File: src/rtl/systolic_pkg.sv
// Shared definitions for the systolic matrix multiplier: PE state encoding
// and width derivations used by both the PE and the array top.
package systolic_pkg;

  typedef enum logic [1:0] {
    IDLE  = 2'd0,
    ACCUM = 2'd1,
    DONE  = 2'd2
  } pe_state_e;

  function automatic int k_bits_f(input int max_k);
    return $clog2(max_k + 1);
  endfunction

  // Wide enough that max_k full-scale products never overflow.
  function automatic int o_bits_f(input int i_bits, input int max_k);
    return 2 * i_bits + $clog2(max_k);
  endfunction

endpackage

File: src/rtl/pe_mac.sv
// Combinational multiply-accumulate: signed/unsigned product extended to
// O_BITS, added to the accumulator (or to zero when starting a new sum).
module pe_mac #(
  parameter int I_BITS = 8,
  parameter int O_BITS = 20
) (
  input  logic [I_BITS-1:0] i_a,
  input  logic [I_BITS-1:0] i_b,
  input  logic              i_mode,
  input  logic              i_clear,
  input  logic [O_BITS-1:0] i_acc,
  output logic [O_BITS-1:0] o_sum
);

  logic [2*I_BITS-1:0] prod_s;
  logic [O_BITS-1:0]   prod_ext_s;
  logic [O_BITS-1:0]   base_s;

  // Multiply at full width, then sign- or zero-extend to the accumulator width.
  always_comb begin
    prod_s     = '0;
    prod_ext_s = '0;
    if (i_mode) begin
      prod_s = $signed({{I_BITS{i_a[I_BITS-1]}}, i_a}) *
               $signed({{I_BITS{i_b[I_BITS-1]}}, i_b});
    end else begin
      prod_s = {{I_BITS{1'b0}}, i_a} * {{I_BITS{1'b0}}, i_b};
    end
    for (int i = 0; i < O_BITS; i++) begin
      if (i < 2 * I_BITS) begin
        prod_ext_s[i] = prod_s[i];
      end else begin
        prod_ext_s[i] = i_mode & prod_s[2*I_BITS-1];
      end
    end
    base_s = i_clear ? '0 : i_acc;
    o_sum  = base_s + prod_ext_s;
  end

endmodule

File: src/rtl/systolic_pe_acc.sv
// Systolic-array processing element: forwards operands east/south and
// accumulates a runtime-programmable number of valid beats.
module systolic_pe_acc
  import systolic_pkg::*;
#(
  parameter int I_BITS = 8,
  parameter int MAX_K  = 16,
  parameter int K_BITS = k_bits_f(MAX_K),
  parameter int O_BITS = o_bits_f(I_BITS, MAX_K)
) (
  input  logic              i_clock,
  input  logic              i_reset,
  input  logic              i_start,
  input  logic [K_BITS-1:0] i_k_len,
  input  logic              i_signed,
  input  logic              i_valid,
  input  logic [I_BITS-1:0] i_a,
  input  logic [I_BITS-1:0] i_b,
  output logic              o_valid,
  output logic [I_BITS-1:0] o_a,
  output logic [I_BITS-1:0] o_b,
  output logic [O_BITS-1:0] o_c,
  output logic              o_busy,
  output logic              o_done
);

  pe_state_e         state_q, state_d;
  logic [K_BITS-1:0] k_len_q, k_len_d;
  logic [K_BITS-1:0] count_q, count_d;
  logic              mode_q, mode_d;
  logic [O_BITS-1:0] acc_q, acc_d;
  logic              valid_q, valid_d;
  logic [I_BITS-1:0] a_q, a_d;
  logic [I_BITS-1:0] b_q, b_d;
  logic              busy_q, busy_d;
  logic              done_q, done_d;
  logic [K_BITS-1:0] k_eff_s;
  logic [K_BITS-1:0] count_inc_s;
  logic [O_BITS-1:0] sum_s;

  // A start beat must use the freshly presented mode, not the latched one.
  pe_mac #(.I_BITS(I_BITS), .O_BITS(O_BITS)) u_mac (
    .i_a     (i_a),
    .i_b     (i_b),
    .i_mode  (i_start ? i_signed : mode_q),
    .i_clear (i_start),
    .i_acc   (acc_q),
    .o_sum   (sum_s)
  );

  // Next-state, accumulate and forwarding logic.
  always_comb begin
    state_d     = state_q;
    k_len_d     = k_len_q;
    count_d     = count_q;
    mode_d      = mode_q;
    acc_d       = acc_q;
    done_d      = 1'b0;
    valid_d     = i_valid;
    a_d         = i_valid ? i_a : a_q;
    b_d         = i_valid ? i_b : b_q;
    k_eff_s     = (i_k_len > K_BITS'(MAX_K)) ? K_BITS'(MAX_K) : i_k_len;
    count_inc_s = count_q + K_BITS'(1);

    if (i_start) begin
      k_len_d = k_eff_s;
      mode_d  = i_signed;
      acc_d   = '0;
      count_d = '0;
      if (k_eff_s == '0) begin
        state_d = DONE;
        done_d  = 1'b1;
      end else if (i_valid) begin
        acc_d   = sum_s;
        count_d = K_BITS'(1);
        if (k_eff_s == K_BITS'(1)) begin
          state_d = DONE;
          done_d  = 1'b1;
        end else begin
          state_d = ACCUM;
        end
      end else begin
        state_d = ACCUM;
      end
    end else begin
      case (state_q)
        ACCUM: begin
          if (i_valid) begin
            acc_d   = sum_s;
            count_d = count_inc_s;
            if (count_inc_s == k_len_q) begin
              state_d = DONE;
              done_d  = 1'b1;
            end else begin
              state_d = ACCUM;
            end
          end else begin
            state_d = ACCUM;
          end
        end
        IDLE:    state_d = IDLE;
        DONE:    state_d = DONE;
        default: state_d = IDLE;
      endcase
    end
    busy_d = (state_d == ACCUM);
  end

  // State and output registers.
  always_ff @(posedge i_clock or negedge i_reset) begin
    if (!i_reset) begin
      state_q <= IDLE;
      k_len_q <= '0;
      count_q <= '0;
      mode_q  <= 1'b0;
      acc_q   <= '0;
      valid_q <= 1'b0;
      a_q     <= '0;
      b_q     <= '0;
      busy_q  <= 1'b0;
      done_q  <= 1'b0;
    end else begin
      state_q <= state_d;
      k_len_q <= k_len_d;
      count_q <= count_d;
      mode_q  <= mode_d;
      acc_q   <= acc_d;
      valid_q <= valid_d;
      a_q     <= a_d;
      b_q     <= b_d;
      busy_q  <= busy_d;
      done_q  <= done_d;
    end
  end

  assign o_valid = valid_q;
  assign o_a     = a_q;
  assign o_b     = b_q;
  assign o_c     = acc_q;
  assign o_busy  = busy_q;
  assign o_done  = done_q;

endmodule

File: config.mk
export PLATFORM = asap7
export DESIGN_NAME = systolic_pe_acc
export DESIGN_NICKNAME = d
export VERILOG_FILES = /design/src/rtl/systolic_pkg.sv /design/src/rtl/pe_mac.sv /design/src/rtl/systolic_pe_acc.sv
export SDC_FILE = /design/constraint.sdc
export NUM_CORES = 1
export LEC_CHECK = 0
export BUFFER_PORTS_ARGS = -buffer_cell BUFx2_ASAP7_75t_R
export CAP_MARGIN = 20
export CORE_ASPECT_RATIO = 0.75
export CORE_MARGIN = 0.5
export CORE_UTILIZATION = 40
export CORNER = BC
export DETAILED_ROUTE_END_ITERATION = 10
export PLACE_DENSITY_LB_ADDON = 0.25
export SYNTH_ARGS = -nofsm -noshare
export SYNTH_HDL_FRONTEND = slang
export SYNTH_SLANG_ARGS = --single-unit
File: constraint.sdc
# times in ps, capacitances in fF
create_clock -name i_clock -period 1055 [get_ports i_clock]
set_input_delay 211 -clock i_clock [delete_from_list [all_inputs] [get_ports i_clock]]
set_output_delay 211 -clock i_clock [all_outputs]
set_load 2 [all_outputs]
==> impl_results.md, run 1 <==
- Post-CTS Setup Bufs: 0
- Worst Path Required: 1090 ps
- Filler instances: 1504
- Seq pwr share: 11.0%
- Synthesized flop and latch total: 51
- Post-Layout Cell Count: 1116
- Clk pwr share: 4.8%
- Die area: 325 um^2
- Min-delay worst type: flop to flop
- Multi-input gate area: 88.1 um^2
- Mapped cell area: 116 um^2
- Adder-cell share of the synthesized area: 14.7%
- Sequential share of the synthesized area: 16.7%
- CP arrival: 860 ps
- Largest family of logic cells by synthesized area: simple AND/OR/NAND/NOR gates
- DRT iter0 DRCs: 226
- Achievable Freq: 1210 MHz
- Setup TNS: 0 ps
- H-tree depth: 2
- Switching share of power: 45.0%
- Starting density of the core: 40.6%
- Clock tree buffer depth: 2
- Die width: 20.7 um
- Endpoints failing hold: 0
- First-pass GRT wire length: 3740 um
- Max Clock Skew: 3.40 ps
- Antenna diodes: 0
- Reg2Reg Setup Slack: 671 ps
- Fin crit period: 825 ps
- Synth Flop Type: DFFASRHQNx1
- Area contributors post-synth: DFFASRHQNx1 17%, XNOR2x2 14%, FAx1 9.7%
- Via count: 8175
- Total GRT Usage: 8.82%
- Most frequent cells in the layout: 123 x INVx1, 99 x XNOR2x2, 98 x AND2x2, 64 x BUFx2, 55 x FAx1
- Avg WL per Cell: 2.07 um
- Buffers on Ports: 64
- Hold buffer count at cts: 0
- Slew headroom: 30.4%
- Synth area leader: DFFASRHQNx1
- Routed Antenna Nets: 0
- Overflow after GRT: 0
- Layout Nets: 1088
- Yosys cell types: 46
- NetSw: 389 uW
- Pins Over Slew Limit: 0
- Comb power frac: 84.2%
- Sink Count: 51
- Syn. warnings: 1
- Core Area: 286 um^2
- Clock-pin slew on the worst setup and hold paths: 24 ps
- Final Cycle Share: 78.2%
- Die height: 15.7 um
- VDD IR-drop max: 0.00230 V
- Unrepaired setup endpoints after global routing: no
- Crit Path Max Fanout: 18
- Num ports: 65
- Global placer's final weighted congestion: 0.563
- Vias in the first global route: 7478
- Critical path launch point type: input pin
- Insertion delay to the later sink of the worst-skew pair: 48 ps
- Final wirelength: 2310 um
- CP Capture Type: flop
- Syn_area_per_cell: 0.125 um^2
- DRC: 0
- Compound-gate portion of the synthesized area: 19.1%
- Finished Core Util: 43.3%
- Xor/xnor cell area share of the yosys netlist: 18.3%
- Pwr/cell area: 6980 mW/mm^2
- Status: finished, final reports clean
- Max cap viols: 0
- Commonest non-fill, non-tap cell in the layout: INVx1
- Synth async-reset ratio: 100%
- Synthesized instance count: 926
- Tightest Pin Transition: 223 ps
- Simple-gate share of the synthesized area: 23.9%
- Via density: 7.33
- Pint: 476 uW
- FF/Latch Area: 19.3 um^2
- CTS tree: done
- Share of layout cells above drive strength 1: 44.6%
- CTS root buffer: BUFx4
- Placed cells: 1108
- # rows: 54
- Detailed Place HPWL: 1870 um
- CP Class: input pin to flop
- Largest net degree at the start of global routing: 52
- Pre-Repair DR Iteration Count: 4
- Post-synth top area share: 16.7%
- Leakage: 81.8 nW
- PostCTS Resize Cnt: 0
- Setup-failing EPs final: 0
- Cts bufs inserted: 5
- Area grow syn2layout: 6.79%
state kept, by name (all words and copies together) (netlist names):
| name | flops |
|---|---|
| o_valid | 1 |
| o_c | 20 |
| o_b | 8 |
| o_done | 1 |
| k_len_q | 5 |
| mode_q | 1 |
| count_q | 5 |
| o_busy | 1 |
| o_a | 8 |
| state_q | 1 |
per-stage QoR:
stage                     setup WS [ps]  power (mW)  area (um^2)  hold WS (ps)
final                               230       0.865          124          41.7
after global routing                211       0.903          124          42.8
after CTS                           236       0.868          124          42.1
after detailed placement            186       0.826          123          41.7
after global placement              198       0.823          123          41.3
after floorplan                     220       0.761          118          39.5
cell usage after synthesis, drive strengths merged (8+ instances only):
library cell and number:
AOI211 8, FA 55, AO21 50, AND2 99, AOI21 9, DFFASRHQN 51
NOR2 39, AO211 9, AO32 14, OR3 23, MAJ 44, OR2 37
OA21 29, AND3 18, NOR3 10, AND4 8, XNOR2 103, INV 123
OA211 14, NAND2 44, OR4 8, XOR2 29, BUF 40, OAI21 17
cells by family after synthesis:
| group | after synthesis |
|---|---|
| buf+inv | 163 |
| xor+xnor | 132 |
| simple gates | 298 |
| fa+ha+maj | 99 |
| other cells | 1 |
| flops | 51 |
| compound gates | 182 |
final timing paths:
kind                             from          to  cells after the start
setup / recovery               i_a[0]     o_c[19]                     25
hold / removal             k_len_q[4]  k_len_q[4]                      1
setup reg to reg               o_c[0]     o_c[19]                     16
hold reg to reg            k_len_q[4]  k_len_q[4]                      1
max in group asynchronous     i_reset      o_a[5]                      1
min in group asynchronous     i_reset     o_c[18]                      1
final cells by class:
type	count	share of cell area (%)
Clock buffer	5	0.412
Clock inverter	3	0.389
Inverter	123	4.34
Multi-Input combinational cell	711	71.1
Sequential cell	51	15.6
Tap cell	108	2.54
Tie cell	51	1.80
Timing Repair Buffer	64	3.77
metal layers:
layer / global-route usage [%] / wire length, um
M2: 24.1 / 1090
M3: 15.4 / 1010
M4: 2.59 / 181
M5: 1.15 / 33
M6: 0 / 0
M7: 0 / 0
worst max-delay path, cell delays in order:
cell and delay (ps):
BUFx2 31, AND4x1 32, FAx1 75, INVx1 35, NOR3x1 16, OR4x1 33
XNOR2x2 26, MAJx2 21, INVx1 9, FAx1 54, OR3x1 29, OA21x2 15
AO32x1 29, AOI211x1 18, INVx1 15, OAI21x1 17, FAx1 21, MAJx2 29
OA33x2 26, OA21x2 16, AOI221x1 16, OA211x2 26, OR2x2 16, AND4x1 22
OR5x1 16
power groups by stage:
stage | sequential (mW) | combinational [mW] | clock [mW]
6_report | 0.0948 | 0.728 | 0.0419
5_1_grt | 0.0962 | 0.762 | 0.0448
4_1_cts | 0.0948 | 0.731 | 0.0427
3_5_place_dp | 0.0968 | 0.729 | 0
3_3_place_gp | 0.0965 | 0.727 | 0
2_1_floorplan | 0.0943 | 0.667 | 0
(Power assumes the default switching activity.)
==> run 2, diff against run 1 <==
clock period = 810 ps   (was 1055 ps; I/O delays follow)
==> run 2 against run 1 <==
  * Routed wire length is 1.4% higher
  * Global-route usage is 0.11 points higher
  * Sequential share of layout area is 0.10 points lower
  * Die area stayed put
  * Power is 31% higher
  * Largest power group unchanged
==> impl_results.md, run 2 (synthesized netlist as in run 1, its figures left out) <==
- Buffers on Ports: 64 (unchanged)
- Clock-pin slew on the worst setup and hold paths: 21 ps (was 24 ps)
- # rows: 54 (unchanged)
- Max Clock Skew: 2.55 ps (was 3.40 ps)
- Starting density of the core: 40.6% (unchanged)
- Total GRT Usage: 8.92% (was 8.82%)
- Pwr/cell area: 9100 mW/mm^2 (was 6980 mW/mm^2)
- Fin crit period: 758 ps
- DRC: 0 (unchanged)
- Wire length on M4: 167 um (was 181 um)
- Avg WL per Cell: 2.08 um (was 2.07 um)
- Leakage: 82.6 nW (was 81.8 nW)
- Clock tree buffer depth: 2 (unchanged)
- M3 routed WL: 1010 um (about the same)
- Core Area: 286 um^2 (unchanged)
- Unrepaired setup endpoints after global routing: no (unchanged)
- Reg2Reg Setup Slack: 425 ps (was 671 ps)
- Hold buffer count at cts: 0 (unchanged)
- CP arrival: 791 ps (was 860 ps)
- CTS tree: done (unchanged)
- Pre-Repair DR Iteration Count: 3 (was 4)
- Area grow syn2layout: 7.49% (was 6.79%)
- Vias in the first global route: 7529 (was 7478)
- Critical path launch point type: input pin (unchanged)
- Die area: 325 um^2 (unchanged)
- Die height: 15.7 um (unchanged)
- Cell chain of the critical path: BUFx2 -> NAND2x1 -> FAx1 -> XOR2x2 -> FAx1 -> INVx1 -> FAx1 -> INVx1 -> FAx1 -> OR3x1 -> OA211x2 -> AO31x2 -> OAI21x1 -> FAx1 -> MAJx2 -> OA33x2 -> OA21x2 -> AOI221x1 -> OA211x2 -> OR2x2 -> AND4x1 -> OR5x1
- PostCTS Resize Cnt: 0 (unchanged)
- Endpoints failing hold: 0 (unchanged)
- Post-place setup slack: 8.65 ps (was 186 ps)
- Hold endpoint: k_len_q[4] (unchanged)
- Worst Min Path Start: k_len_q[4] (unchanged)
- Die width: 20.7 um (unchanged)
- Final worst slack: 52.3 ps (was 230 ps)
- Detailed Place HPWL: 1910 um (was 1870 um)
- DRT iter0 DRCs: 200 (was 226)
- CP dominant cell by count: FAx1
- Max reg flops: 20 (unchanged)
- Pins Over Slew Limit: 0 (unchanged)
- CP max stage delay: 81 ps (was 75 ps)
- Achievable Freq: 1320 MHz
- Max cap viols: 0 (unchanged)
- Slew headroom: 35.6% (was 30.4%)
- Sink Count: 51 (unchanged)
- Post-CTS Setup Bufs: 0 (unchanged)
- Final wirelength: 2350 um (was 2310 um)
- Via density: 7.31 (was 7.33)
- First-pass GRT wire length: 3760 um (was 3740 um)
- Largest net degree at the start of global routing: 52 (unchanged)
- End of the worst register-to-register path: o_c[19] (unchanged)
- Status: finished, final reports clean (unchanged)
- CP Class: input pin to flop (unchanged)
- Worst R2R Path Depth: 16 (unchanged)
- Routed Antenna Nets: 0 (unchanged)
- Min-delay worst type: flop to flop (unchanged)
- WL M2: 1140 um (was 1090 um)
- Crit-path slowest cell: FAx1 (unchanged)
- Final Cycle Share: 93.5%
- Insertion delay to the later sink of the worst-skew pair: 46 ps (was 48 ps)
- CP Capture Type: flop (unchanged)
- Worst hold stages: 1 (unchanged)
- Cts bufs inserted: 5 (unchanged)
- Overflow after GRT: 0 (unchanged)
- Num ports: 65 (unchanged)
- Tightest Pin Transition: 206 ps (was 223 ps)
- CTS root buffer: BUFx4 (unchanged)
- Antenna diodes: 0 (unchanged)
- Layout Nets: 1098 (was 1088)
- Setup TNS: 0 ps (unchanged)
- Most frequent cells in the layout: 123 x INVx1, 99 x XNOR2x2, 98 x AND2x2, 65 x BUFx2, 55 x FAx1 (was 123 x INVx1, 99 x XNOR2x2, 98 x AND2x2, 64 x BUFx2, 55 x FAx1)
- Global placer's final weighted congestion: 0.560 (was 0.563)
- H-tree depth: 2 (unchanged)
- Crit Path Max Fanout: 13 (was 18)
- VDD IR-drop max: 0.00265 V (was 0.00230 V)
- Critical R2R Launch: o_c[0] (unchanged)
- Share of layout cells above drive strength 1: 45.2% (was 44.6%)
- Setup-failing EPs final: 0 (unchanged)
- Commonest non-fill, non-tap cell in the layout: INVx1 (unchanged)
- Worst Path Required: 844 ps (was 1090 ps)
- Via count: 8227 (was 8175)
[run 2: layout make-up]
type                       instances  area [um^2]
fill                            1491          161
multi-input combinational        711         88.1
sequential                        51         19.3
timing repair buffer              74         5.54
inverter                         123         5.38
tap                              108         3.15
tie                               51         2.23
clock buffer                       8        0.933
[run 2: per-layer routing]
layer / GRT usage, % / vias to the layer above / share of wire, %
M1: - / 3076 / -
M2: 24.8 / 4772 / 49
M3: 15.5 / 344 / 43
M4: 2.38 / 35 / 7.1
M5: 1.10 / 0 / 1.3
M6: 0 / 0 / 0
M7: 0 / - / 0
[run 2: report_power, final]
group          leakage (nW)  switching, mW  internal [mW]
clock                 0.728         0.0317         0.0275
combinational          76.2          0.450          0.501
sequential             5.71         0.0192          0.104
total                  82.6          0.501          0.632
[run 2: critical path: cells and delay by family]
family / cells / cell delay, ps
buffers and inverters: 3 / 59
adder cells (fa/ha/maj): 6 / 286
XOR/XNOR: 1 / 37
AO/OA/AOI/OAI: 7 / 136
AND/OR/NAND/NOR: 5 / 103
[run 2: worst max path at each step]
stage	startpoint	endpoint	slack, ps	cells past startpoint
after detailed placement	i_b[3]	o_c[19]	9	22
after global placement	i_b[3]	o_c[19]	18	22
after CTS	i_b[3]	o_c[19]	58	22
after floorplan	i_a[1]	o_c[19]	24	26
after global routing	i_b[3]	o_c[19]	28	22
final	i_b[3]	o_c[19]	52	22
[run 2: through the flow]
stage	power, mW	utilization (%)	std cells	cell area (um^2)	hold slack [ps]
floorplan	0.991	-	976	118	39.5
global placement	1.07	43.3	1118	124	40.9
detailed placement	1.08	43.3	1118	124	41.6
CTS	1.14	43.6	1126	125	41.8
global route	1.18	43.6	1126	125	43.9
finish	1.13	43.6	1126	125	41.3
==> run 3, diff against run 2 <==
SYNTH_HIERARCHICAL = 1   (was default)
SYNTH_MINIMUM_KEEP_SIZE = 0   (was default)
==> run 3 against run 2 <==
  * First-iteration DRC count grew 6.5%
  * Hold slack gained 7.0 ps
  * Core utilization grew 0.45 points
  * Sequential share of layout area shrank 1.3 points
  * Worst setup slack lost 6.9 ps
  * Sequential cell count is the same
  * Sequential power shrank 6%
  * Clock power shrank 2%
  * Maximum frequency shrank 0.90%
  * Largest power group unchanged
  * Die area grew 8.1%
  * Count of clock-buffer cells in the layout shrank 3
==> impl_results.md, run 3 <==
- Area contributors post-synth: DFFASRHQNx1 15%, XNOR2x2 13%, FAx1 9.6% (was DFFASRHQNx1 17%, XNOR2x2 14%, FAx1 9.7%)
- # rows: 56 (was 54)
- Leakage: 91.9 nW (was 82.6 nW)
- CP Capture Type: flop (unchanged)
- Routed Antenna Nets: 0 (unchanged)
- Global placer's final weighted congestion: 0.562 (was 0.560)
- Avg WL per Cell: 1.98 um (was 2.08 um)
- Clock tree buffer depth: 2 (unchanged)
- Synthesized instance count: 1031 (was 926)
- Post-synth top area share: 15.3% (was 16.7%)
- Compound-gate portion of the synthesized area: 16.7% (was 19.1%)
- Post-Layout Cell Count: 1248 (was 1126)
- Tightest Pin Transition: 161 ps (was 206 ps)
- Critical path destination: o_c[17] (was o_c[19])
- M3 routed WL: 1050 um (was 1010 um)
- Top layer used by detailed routing: M5 (unchanged)
- Min-delay worst type: flop to flop (unchanged)
- Wire length on M4: 178 um (was 167 um)
- NetSw: 636 uW (was 501 uW)
- Overflow after GRT: 0 (unchanged)
- Achievable Freq: 1310 MHz (was 1320 MHz)
- Crit Path Max Fanout: 13 (unchanged)
- Cts bufs inserted: 5 (unchanged)
- Starting density of the core: 40.8% (was 40.6%)
- Most frequent cells in the layout: 141 x INVx1, 127 x AND2x2, 102 x XNOR2x2, 64 x BUFx2 (was 123 x INVx1, 99 x XNOR2x2, 98 x AND2x2, 65 x BUFx2, 55 x FAx1)
- Reg2Reg Setup Slack: 249 ps (was 425 ps)
- Final Cycle Share: 94.4% (was 93.5%)
- Yosys cell types: 49 (was 46)
- Final wirelength: 2470 um (was 2350 um)
- Max Clock Skew: 3.42 ps (was 2.55 ps)
- Total GRT Usage: 8.72% (was 8.92%)
- Worst R2R Path Depth: 26 (was 16)
- Via density: 7.13 (was 7.31)
- Largest family of logic cells by synthesized area: simple AND/OR/NAND/NOR gates (unchanged)
- CTS tree: done (unchanged)
- End of the worst register-to-register path: o_c[16] (was o_c[19])
- Num ports: 65 (unchanged)
- Via count: 8895 (was 8227)
- Setup-failing EPs final: 0 (unchanged)
- Vias in the first global route: 7981 (was 7529)
- Unrepaired setup endpoints after global routing: no (unchanged)
- Sequential share of the synthesized area: 15.3% (was 16.7%)
- Die area: 352 um^2 (was 325 um^2)
- Pins Over Slew Limit: 0 (unchanged)
- VDD IR-drop max: 0.00324 V (was 0.00265 V)
- Switching share of power: 45.1% (was 44.2%)
- Layout Nets: 1220 (was 1098)
- Worst hold stages: 2 (was 1)
- Sink Count: 51 (unchanged)
- Synth area leader: DFFASRHQNx1 (unchanged)
- Insertion delay to the later sink of the worst-skew pair: 49 ps (was 46 ps)
- CP arrival: 811 ps (was 791 ps)
- Pwr/cell area: 10400 mW/mm^2 (was 9100 mW/mm^2)
- WL M2: 1220 um (was 1140 um)
- Placed cells: 1240 (was 1118)
- Cell with the most instances after synthesis: INVx1 (unchanged)
- Antenna diodes: 0 (unchanged)
- Critical path launch point type: input pin (unchanged)
- DRT iter0 DRCs: 213 (was 200)
- Status: finished, final reports clean (unchanged)
- Core Area: 309 um^2 (was 286 um^2)
- Filler instances: 1604 (was 1491)
- Adder-cell share of the synthesized area: 14.6% (was 14.7%)
- Comb power frac: 87.5% (was 83.9%)
- Mapped cell area: 126 um^2 (was 116 um^2)
- Synth async-reset ratio: 100% (unchanged)
- Post-CTS Setup Bufs: 0 (unchanged)
- Crit. Startpoint: i_b[3] (unchanged)
- Pre-Repair DR Iteration Count: 4 (was 3)
- Worst Path Required: 856 ps (was 844 ps)
- Endpoints failing hold: 0 (unchanged)
- Synth cell count leaders: 141 x INVx1, 127 x AND2x2, 102 x XNOR2x2, 59 x FAx1, 59 x NAND2x1 (was 123 x INVx1, 99 x XNOR2x2, 98 x AND2x2, 55 x FAx1, 51 x DFFASRHQNx1)
- Syn. warnings: 33 (was 1)
- Max cap viols: 0 (unchanged)
- Largest net degree at the start of global routing: 52 (unchanged)
- FF/Latch Area: 19.3 um^2 (unchanged)
- Synthesized flop and latch total: 51 (unchanged)
- Hold buffer count at cts: 0 (unchanged)
- Syn_area_per_cell: 0.122 um^2 (was 0.125 um^2)
- First-pass GRT wire length: 4000 um (was 3760 um)
- Die width: 21.5 um (was 20.7 um)
- Clk pwr share: 4.1% (was 5.2%)
- Die height: 16.4 um (was 15.7 um)
- Pint: 774 uW (was 632 uW)
- Xor/xnor cell area share of the yosys netlist: 18.5% (was 18.3%)
- Multi-input gate area: 96.3 um^2 (was 88.1 um^2)
- Clock-pin slew on the worst setup and hold paths: 24 ps (was 21 ps)
- Commonest non-fill, non-tap cell in the layout: INVx1 (unchanged)
- Detailed Place HPWL: 2020 um (was 1910 um)
- Fin crit period: 765 ps (was 758 ps)
- DRC: 0 (unchanged)
- CP Class: input pin to flop (unchanged)
- Placed inst area: 135 um^2 (was 124 um^2)
- Buffers on Ports: 64 (unchanged)
- CTS root buffer: BUFx4 (unchanged)
- Slew headroom: 49.7% (was 35.6%)
- Seq pwr share: 8.3% (was 10.9%)
- Share of layout cells above drive strength 1: 45.6% (was 45.2%)
- Critical R2R Launch: o_c[0] (unchanged)
- Simple-gate share of the synthesized area: 26.7% (was 23.9%)
- Synth Flop Type: DFFASRHQNx1 (unchanged)
- Area grow syn2layout: 7.95% (was 7.49%)
- Max reg flops: 20 (unchanged)
- PostCTS Resize Cnt: 0 (unchanged)
- H-tree depth: 2 (unchanged)
- Non-Filler Cell Area, Final: 136 um^2 (was 125 um^2)
-- run 3: changes by cell type after synthesis, sizes merged, moves of 8 or more --
cell,change
AO32,-8
AND3,+19
OAI21,-8
AO221,+9
INV,+20
XOR2,+11
AND2,+30
OR2,-20
NAND2,+15
OR4,+8
NOR2,+16
BUF,+10
-- run 3: worst min-delay path by stage --
stage            from  slack [ps]     end
2_1_floorplan  mode_q          43  mode_q
3_3_place_gp   o_b[4]          48  o_b[4]
3_5_place_dp   o_b[7]          48  o_b[7]
4_1_cts        o_b[7]          49  o_b[7]
5_1_grt        o_b[7]          50  o_b[7]
6_report       o_a[3]          48  o_a[3]
-- run 3: power by group through the flow --
stage | Clock (mW) | Sequential, mW | Combinational, mW
2_1_floorplan | 0 | 0.117 | 1.12
3_3_place_gp | 0 | 0.119 | 1.23
3_5_place_dp | 0 | 0.119 | 1.24
4_1_cts | 0.0601 | 0.117 | 1.24
5_1_grt | 0.0630 | 0.118 | 1.29
6_report | 0.0584 | 0.117 | 1.23
-- run 3: final cells by class --
class / instances / area share [%]
clock buffer: 5 / 0.375
inverter: 143 / 4.62
sequential: 51 / 14.2
clock inverter: 3 / 0.407
tap: 112 / 2.40
multi-input combinational: 786 / 70.8
tie: 51 / 1.64
timing repair buffer: 97 / 5.55
-- run 3: kinds of logic (layout without fill, tap and decap cells) --
family          after synthesis  in the layout
simple gates                365            365
xor+xnor                    145            145
buf+inv                     193            248
compound gates              169            169
other cells                   1             51
flops                        51             51
fa+ha+maj                   107            107
-- run 3: worst max-delay path: stages --
cell and delay [ps]:
BUFx2 24, AND2x2 24, FAx1 31, INVx1 16, XNOR2x2 24, XNOR2x2 27, XOR2x2 27, XOR2x2 27
XNOR2x2 28, FAx1 54, MAJx2 28, OAI21x1 10, MAJx2 21, AO21x1 21, OA211x2 29, OR5x1 32
XNOR2x2 23, OR2x2 14, AND4x1 26, XOR2x2 32, NAND2x1 7, OR5x1 36, AND3x1 14, OR4x1 22
INVx1 8, NAND2x1 6, OA211x2 30
-- run 3: stage by stage --
| step | hold slack [ps] | power (mW) | TNS (ps) | setup slack (ps) | utilization [%] |
|---|---|---|---|---|---|
| 5_1_grt | 49.9 | 1.47 | 0 | 23.0 | 44.1 |
| 4_1_cts | 48.6 | 1.42 | 0 | 46.9 | 44.1 |
| 6_report | 48.4 | 1.41 | 0 | 45.4 | 44.1 |
| 2_1_floorplan | 43.2 | 1.23 | 0 | 15.6 | - |
| 3_5_place_dp | 47.8 | 1.36 | -15.0 | -6.02 | 43.7 |
| 3_3_place_gp | 47.7 | 1.35 | -0.742 | -0.660 | 43.7 |
-- run 3: per-layer routing --
metal  track usage, %  vias to the layer above
M7                  0                        -
M6                  0                        0
M5              0.957                        0
M4               1.44                       32
M3               15.2                      452
M2               25.2                     5003
M1                  -                     3408
